## config.mk

```make
export PLATFORM = ihp-sg13g2
export DESIGN_NAME = packet_deframer
export DESIGN_NICKNAME = d
export VERILOG_FILES = /design/src/rtl/iot_sensor_pkg.sv /design/src/rtl/packet_deframer.sv
export SDC_FILE = /design/constraint.sdc
export NUM_CORES = 1
export LEC_CHECK = 0
export ABC_AREA = 1
export BUFFER_PORTS_ARGS = -buffer_cell sg13g2_buf_2
export CORE_ASPECT_RATIO = 1.25
export CORE_MARGIN = 20
export CORE_UTILIZATION = 30
export CTS_CLUSTER_DIAMETER = 80
export CTS_CLUSTER_SIZE = 4
export DETAILED_ROUTE_END_ITERATION = 7
export MAX_ROUTING_LAYER = Metal4
export PLACE_DENSITY = 0.56
export SLEW_MARGIN = 25
export SYNTH_ARGS = -nofsm -noshare
export SYNTH_HDL_FRONTEND = slang
export SYNTH_SLANG_ARGS = --single-unit
```

## constraint.sdc

```tcl
create_clock -name clk -period 3.2 [get_ports clk]
set_input_delay 0.32 -clock clk [delete_from_list [all_inputs] [get_ports clk]]
set_output_delay 0.32 -clock clk [all_outputs]
set_load 0.1 [all_outputs]
```

## src/rtl/iot_sensor_pkg.sv

```systemverilog
// Shared constants and types for the sensor packet link (framer and deframer).
package iot_sensor_pkg;

  localparam logic [7:0] PACKET_START_DELIM = 8'h7E;
  localparam logic [7:0] PACKET_END_DELIM   = 8'h7E;
  localparam logic [7:0] PACKET_LENGTH      = 8'h09;
  localparam int         PACKET_BYTES       = 9;

  typedef enum logic [2:0] {
    ERR_NONE,
    ERR_DELIM,
    ERR_LENGTH,
    ERR_FORMAT,
    ERR_CHECKSUM
  } deframe_err_e;

endpackage

```

## src/rtl/packet_deframer.sv

```systemverilog
// Positional parser for 9-byte sensor frames: checks delimiters, length, ID format and checksum,
// presents good packets as one held record, drops and counts bad frames.
module packet_deframer
  import iot_sensor_pkg::*;
(
  input  logic        clk,
  input  logic        rst_n,
  input  logic        enable,
  input  logic [7:0]  rx_byte,
  input  logic        rx_valid,
  output logic        rx_ready,
  output logic [15:0] sensor_data,
  output logic [1:0]  sensor_id,
  output logic [15:0] timestamp,
  output logic        out_valid,
  input  logic        out_ready,
  output logic        err_delim,
  output logic        err_length,
  output logic        err_format,
  output logic        err_checksum,
  output logic [15:0] pkt_ok_count,
  output logic [15:0] pkt_err_count,
  output logic [3:0]  parse_state_debug
);

  localparam logic [3:0] S_HUNT = 4'd0;
  localparam logic [3:0] S_ID   = 4'd1;
  localparam logic [3:0] S_LEN  = 4'd2;
  localparam logic [3:0] S_TSH  = 4'd3;
  localparam logic [3:0] S_TSL  = 4'd4;
  localparam logic [3:0] S_DH   = 4'd5;
  localparam logic [3:0] S_DL   = 4'd6;
  localparam logic [3:0] S_CHK  = 4'd7;
  localparam logic [3:0] S_END  = 4'd8;

  logic [3:0]   r_state;
  logic [7:0]   r_sum;
  logic         r_chk_ok;
  logic [1:0]   r_id_sh;
  logic [15:0]  r_ts_sh;
  logic [15:0]  r_data_sh;
  logic         r_out_valid;
  logic [1:0]   r_sensor_id;
  logic [15:0]  r_timestamp;
  logic [15:0]  r_sensor_data;
  logic         r_err_delim;
  logic         r_err_length;
  logic         r_err_format;
  logic         r_err_checksum;
  logic [15:0]  r_ok_count;
  logic [15:0]  r_err_count;

  logic         w_accept;
  logic [7:0]   w_sum_add;
  logic [3:0]   w_next_state;
  logic [7:0]   w_next_sum;
  logic         w_good;
  deframe_err_e w_err;

  // Holding off input while a record is pending guarantees it is never overwritten.
  assign rx_ready  = enable && !r_out_valid;
  assign w_accept  = rx_valid && rx_ready;
  assign w_sum_add = r_sum + rx_byte;

  always_comb begin
    w_next_state = r_state;
    w_next_sum   = r_sum;
    w_err        = ERR_NONE;
    w_good       = 1'b0;
    if (w_accept) begin
      case (r_state)
        S_HUNT: begin
          if (rx_byte == PACKET_START_DELIM) begin
            w_next_state = S_ID;
            w_next_sum   = PACKET_START_DELIM;
          end
        end
        S_ID: begin
          // A repeated delimiter is treated as a fresh frame start.
          if (rx_byte == PACKET_START_DELIM) begin
            w_next_sum = PACKET_START_DELIM;
          end else if (rx_byte[7:2] != 6'd0) begin
            w_err        = ERR_FORMAT;
            w_next_state = S_HUNT;
          end else begin
            w_next_state = S_LEN;
            w_next_sum   = w_sum_add;
          end
        end
        S_LEN: begin
          if (rx_byte != PACKET_LENGTH) begin
            w_err        = ERR_LENGTH;
            w_next_state = S_HUNT;
          end else begin
            w_next_state = S_TSH;
            w_next_sum   = w_sum_add;
          end
        end
        S_TSH, S_TSL, S_DH, S_DL: begin
          w_next_state = r_state + 4'd1;
          w_next_sum   = w_sum_add;
        end
        S_CHK: w_next_state = S_END;
        S_END: begin
          w_next_state = S_HUNT;
          if (rx_byte != PACKET_END_DELIM) w_err = ERR_DELIM;
          else if (!r_chk_ok)              w_err = ERR_CHECKSUM;
          else                             w_good = 1'b1;
        end
        default: w_next_state = S_HUNT;
      endcase
    end
  end

  always_ff @(posedge clk or negedge rst_n) begin
    if (!rst_n) begin
      r_state        <= S_HUNT;
      r_sum          <= 8'h00;
      r_chk_ok       <= 1'b0;
      r_id_sh        <= 2'd0;
      r_ts_sh        <= 16'h0000;
      r_data_sh      <= 16'h0000;
      r_out_valid    <= 1'b0;
      r_sensor_id    <= 2'd0;
      r_timestamp    <= 16'h0000;
      r_sensor_data  <= 16'h0000;
      r_err_delim    <= 1'b0;
      r_err_length   <= 1'b0;
      r_err_format   <= 1'b0;
      r_err_checksum <= 1'b0;
      r_ok_count     <= 16'h0000;
      r_err_count    <= 16'h0000;
    end else if (!enable) begin
      r_state        <= S_HUNT;
      r_sum          <= 8'h00;
      r_out_valid    <= 1'b0;
      r_err_delim    <= 1'b0;
      r_err_length   <= 1'b0;
      r_err_format   <= 1'b0;
      r_err_checksum <= 1'b0;
    end else begin
      r_state        <= w_next_state;
      r_sum          <= w_next_sum;
      r_err_delim    <= (w_err == ERR_DELIM);
      r_err_length   <= (w_err == ERR_LENGTH);
      r_err_format   <= (w_err == ERR_FORMAT);
      r_err_checksum <= (w_err == ERR_CHECKSUM);
      if (w_accept) begin
        case (r_state)
          S_ID:    r_id_sh         <= rx_byte[1:0];
          S_TSH:   r_ts_sh[15:8]   <= rx_byte;
          S_TSL:   r_ts_sh[7:0]    <= rx_byte;
          S_DH:    r_data_sh[15:8] <= rx_byte;
          S_DL:    r_data_sh[7:0]  <= rx_byte;
          S_CHK:   r_chk_ok        <= (w_sum_add == 8'h00);
          default: ;
        endcase
      end
      if (w_good) begin
        r_out_valid   <= 1'b1;
        r_sensor_id   <= r_id_sh;
        r_timestamp   <= r_ts_sh;
        r_sensor_data <= r_data_sh;
        if (r_ok_count != 16'hFFFF) r_ok_count <= r_ok_count + 16'd1;
      end else if (r_out_valid && out_ready) begin
        r_out_valid <= 1'b0;
      end
      if (w_err != ERR_NONE && r_err_count != 16'hFFFF) r_err_count <= r_err_count + 16'd1;
    end
  end

  assign out_valid         = r_out_valid;
  assign sensor_id         = r_sensor_id;
  assign timestamp         = r_timestamp;
  assign sensor_data       = r_sensor_data;
  assign err_delim         = r_err_delim;
  assign err_length        = r_err_length;
  assign err_format        = r_err_format;
  assign err_checksum      = r_err_checksum;
  assign pkt_ok_count      = r_ok_count;
  assign pkt_err_count     = r_err_count;
  assign parse_state_debug = r_state;

endmodule
```

Word level (Yosys, flattened, before mapping). Index checks and enable logic that the tools add are counted.

Bits in latches: 0. Memories kept: 0. Flip-flop bits (word level): 118. Output and inout port bits: 76. ROM bits: 0. RAM bits: 0.

Multiplexer cells: 32. Equality and inequality tests: 24. Shift-type cells: 0. $add $sub $neg: 4. Bitwise logic cells: 0. Multipliers: 0. $lt $le $gt $ge: 0. Divide/modulo/power cells: 0. Reduce and logical (&&, ||, !) cells: 21.

Operators by type and width (count): 2-to-1 mux 8 bit (6); adder 16 x 1 -> 16 bit (second input constant) (2); != test 16 bit (second input constant) (2); case mux 8 bit (4 select lines) (1); AND reduction 3 bit (8); case mux 4 bit (5 select lines) (1); == test 4 x 3 -> 1 bit (second input constant) (4); 2-to-1 mux 4 bit (4); 2-to-1 mux 1 bit (11); 2-to-1 mux 2 bit (5); 2-to-1 mux 3 bit (3); != test 3 bit (second input constant) (3); case mux 3 bit (3 select lines) (1); adder 8 bit (1); == test 4 x 2 -> 1 bit (second input constant) (2); == test 8 x 7 -> 1 bit (second input constant) (1); zero test 8 bit (1); != test 8 x 4 -> 1 bit (second input constant) (1); != test 8 x 7 -> 1 bit (second input constant) (1); == test 3 x 2 -> 1 bit (second input constant) (2); nonzero test 6 bit (1); != test 5 x 1 -> 1 bit (second input constant) (1); AND reduction 5 bit (1); adder 4 x 1 -> 4 bit (second input constant) (1); other kinds (13) (17).

Depth between registers and ports, before layout.
Depth after elaboration: 8. Depth in mapped cells: 16.

Worst setup path after synthesis. Ideal clock, no wire load.

Path type: reg2reg. Start: register r_out_valid, in the netlist out_valid. End: register r_sensor_data[15], in the netlist sensor_data[15]. Data required time: 3.074 ns. Setup slack: 0.869 ns. Data arrival time: 2.205 ns. Setup time: 0.126 ns. Cell stages (with the launch flop): 7. Buffers on the path: 2. Clock period less this slack: 2.331 ns. Cells stage by stage: dfrbpq_1 nor2_1 nand2_1 nor4_2 buf_2 buf_1 mux2_1.

Cells in the longest elaborated chain, start to end: 5.

Ends and longest elaborated chain: start: declaration (line packet_deframer.sv:42) `logic r_out_valid;`; start signal: assignment (line packet_deframer.sv:123) `r_out_valid <= 1'b0;`; start signal: assignment (line packet_deframer.sv:136) `r_out_valid <= 1'b0;`; start signal: assignment (line packet_deframer.sv:160) `r_out_valid <= 1'b1;`; zero test 1 bit (line packet_deframer.sv:61) `assign rx_ready = enable && !r_out_valid;`; logical AND 1 bit (line packet_deframer.sv:61); via rx_ready (line packet_deframer.sv:11) `output logic rx_ready,`; logical AND 1 bit (line packet_deframer.sv:62) `assign w_accept = rx_valid && rx_ready;`; 2-to-1 mux 1 bit (line packet_deframer.sv:70) `if (w_accept) begin`; AND reduction 2 bit (no source line); end signal: assignment (line packet_deframer.sv:163) `r_sensor_data <= r_data_sh;`; end: declaration (line packet_deframer.sv:45) `logic [15:0] r_sensor_data;`.

The timed path passes the listed nets, and every way through them passes these cells. A chain may end at the register's enable or synchronous reset.

Worst setup path in the final report.
Start: register r_ok_count[1], in the netlist pkt_ok_count[1]. End: register r_ok_count[12], in the netlist pkt_ok_count[12].

Cells in the longest elaborated chain, start to end: 2.

Ends and longest elaborated chain: start: declaration (line packet_deframer.sv:50) `logic [15:0] r_ok_count;`; start signal: assignment (line packet_deframer.sv:164) `if (r_ok_count != 16'hFFFF) r_ok_count <= r_ok_count + 16'd1;`; branches (longest 2 deep; another with adder 16 x 1 -> 16 bit).

Parallel ways; which one is timed is not known.

==> run metrics <==
run status complete, but fails checks; violated checks fanout limit; worst endpoint data arrival time 2.40 ns; Ports 89; Post-route DRC 0; Routed WL per cell 27.87 um; placed cell count 658; Root Driver buf_8; initial detailed-routing violation count 142; max_slew headroom 0.8148; Crit. End Element flip-flop; die area 0.04952 mm2; maxcap violations 0; post-route ant nets 0; Lkg Pwr 1342 nW; Startpoint Class flip-flop; crit share post-route 0.6735; Sw Pwr 0.6919 mW; Worst EP required 3.44 ns; overall power 4.239 mW; Cells after Synth 549; clock sink count 118; Pins Over Slew Limit 0; xor and xnor area share after synthesis 0.05531; Hold Buf Count CTS 0; Via Count 4140; Design Area, Final 0.01240 mm2; DR pass1 iterations 4; RSZ-0062 raised after global routing false; Clock Skew 0.01838 ns; Sw Ratio 0.1632; IR drop worst, VDD 7.480 mV; initial antenna violation count 0; starting density of the core 0.3059; CTS tree done; complex-gate fraction of the synthesized area 0.07005; GRT overflow 0; pre-CTS setup slack 1.025 ns; sequential share of the synthesized area 0.5797; floorplan row count 53; Placed Area 0.01084 mm2; final cell count without fillers 717; hold path cells 2; die span in y 243.8 um; number of tapcells 0; Fin. Hold Viols 0; worst slew pin tran 0.4644 ns; Worst Setup Path Type reg -> reg; core area 0.03260 mm2; total track usage 0.07821; global-route wire length before repair 31270 um; IO buf count 88; setup TNS 0 ns; setup repair bufs after CTS 0; max-fanout violation count 1; vias in the first global route 4489; Post-DP HPWL 15090 um; via-per-instance ratio 5.774; Sequential Power Share 0.482; Max Clk Rate 464.0 MHz; internal power 3.546 mW; final WL 19980 um; Yosys Warn Count 1; post-synthesis simple-gate area fraction 0.1869; Combinational Power Share 0.028; Final #Nets 722; crit path time final 2.155 ns; pwr/cell area 341.8 mW/mm2; Worst R2R Path Depth 13; synthesized area per cell 18.16 um2; die width 203.1 um; post-synth cell types 28; share of cells above drive strength 1 0.2441; critical path fanouts, max 8; Post-Syn Nets 562; largest family of logic cells by synthesized area simple AND/OR/NAND/NOR gates; Clk Latency, worst-skew pair 0.38 ns; # fillers 2034; Final setup viols 0; CTS buffer count 49; Longest Clk Path Bufs 3; Syn Std Cell Area 0.009972 mm2; post-synthesis mux area share 0.06186; largest net degree at the start of global routing 17; Gates resized, CTS repair 0; Reg clk slew, reported paths 0.03 ns; register bit count reported by yosys 118; post-route setup slack 1.045 ns; Area Growth Syn to Fin 24.38%; Clk network pwr share 0.490; routability cong. 0.6199; # diodes 0; H-tree levels 5; Min-Delay Path Class in -> reg
==> registers in the layout, summed over array words and instances (netlist names) <==
name               count
pkt_err_count         16
pkt_ok_count          16
r_data_sh             16
r_ts_sh               16
sensor_data           16
timestamp             16
r_sum                  8
parse_state_debug      4
r_id_sh                2
sensor_id              2
err_checksum           1
err_delim              1
err_format             1
err_length             1
out_valid              1
r_chk_ok               1
==> worst paths after layout <==
path | startpoint | to | slack, ns
min in group asynchronous | rst_n | timestamp[5]$_DFFE_PN0P_ | 0.18
hold / removal | out_ready | out_valid$_DFFE_PN0P_ | 0.10
max in group asynchronous | rst_n | pkt_err_count[3]$_DFFE_PN0P_ | 2.26
hold reg to reg | r_ts_sh[10]$_DFFE_PN0P_ | r_ts_sh[10]$_DFFE_PN0P_ | 0.29
setup / recovery | pkt_ok_count[1]$_DFFE_PN0P_ | pkt_ok_count[12]$_DFFE_PN0P_ | 1.04
setup reg to reg | pkt_ok_count[1]$_DFFE_PN0P_ | pkt_ok_count[12]$_DFFE_PN0P_ | 1.04
==> power groups by stage <==
stage                     registers (mW)  clock network, mW  logic [mW]
after global placement              2.06                  0       0.119
final                               2.04               2.08       0.120
after detailed placement            2.06                  0       0.121
after floorplan                     2.09                  0      0.0344
after global routing                2.04               2.20       0.131
after CTS                           2.04               2.10       0.122
==> per-stage QoR <==
stage / util / hold slack [ns]
6_report: 0.3805 / 0.1043
3_3_place_gp: 0.3327 / 0.2795
2_1_floorplan: - / 0.2522
3_5_place_dp: 0.3327 / 0.2845
4_1_cts: 0.3805 / 0.08308
5_1_grt: 0.3805 / 0.08817
==> cells by family after synthesis <==
kind of cell | after synthesis
simple gates | 220
flops | 118
compound gates | 75
buf+inv | 64
xor+xnor | 38
mux | 34
==> layout by cell type, fill, tap and decap left out, types with 23 or more instances in the layout <==
| cell type | synthesis | layout |
|---|---|---|
| nand2_2 | 26 | 26 |
| nand2_1 | 111 | 111 |
| inv_1 | 47 | 57 |
| mux2_1 | 34 | 34 |
| nor2_1 | 23 | 23 |
| nand3_1 | 28 | 28 |
| buf_1 | 10 | 36 |
| buf_8 | 4 | 33 |
| o21ai_1 | 61 | 61 |
| buf_2 | 1 | 90 |
| dfrbpq_1 | 118 | 118 |
==> layer usage <==
metal | share of wire | wire length [um] | track usage
Metal2 | 0.57 | 11290 | 0.1479
Metal3 | 0.42 | 8427 | 0.08468
Metal4 | 0.013 | 264 | 0
Metal5 | 0 | 0 | -
==> cell type report <==
type / instances / area, um2 / share of cell area
repair buffers: 126 / 1078 / 0.08689
flip-flops and latches: 118 / 5781 / 0.4661
clock inverters: 10 / 54.43 / 0.004389
inverters: 47 / 255.8 / 0.02063
multi-input cells: 367 / 3730 / 0.3008
clock buffers: 49 / 1504 / 0.1213
==> Yosys cell counts <==
library cell,instances,area (um2)
a21o_1,5,63.50
nand3b_1,1,12.70
nand3_1,28,254.0
nor3_2,3,48.99
buf_4,2,29.03
xor2_1,17,246.8
nor2b_2,2,25.40
inv_1,47,255.8
nand2_1,111,805.6
nand2_2,26,283.0
mux2_1,34,616.9
buf_2,1,9.072
xnor2_1,21,304.8
nor4_1,2,21.77
nor2_2,4,43.55
buf_1,10,72.58
buf_8,4,94.35
nor2b_1,2,18.14
nor4_2,1,21.77
dfrbpq_1,118,5781
nor3_1,7,63.50
nor2_1,23,166.9
nand4_1,4,43.55
a21oi_1,9,81.65
or2_1,1,9.072
and2_1,2,18.14
nand2b_1,3,27.22
o21ai_1,61,553.4
==> critical path: stages, from the launching register on <==
cell and delay (ns):
dfrbpq_1 0.23, nand2_2 0.11, nor3_2 0.12, nand2_2 0.09, nor2b_2 0.08, nand2_2 0.08
nor3_2 0.11, nand4_1 0.22, nor3_2 0.15, nand3_1 0.30, nand2_2 0.16, buf_1 0.26
nand2_2 0.09, nand2_2 0.04
No activity file was read; power rests on OpenSTA's default activity.
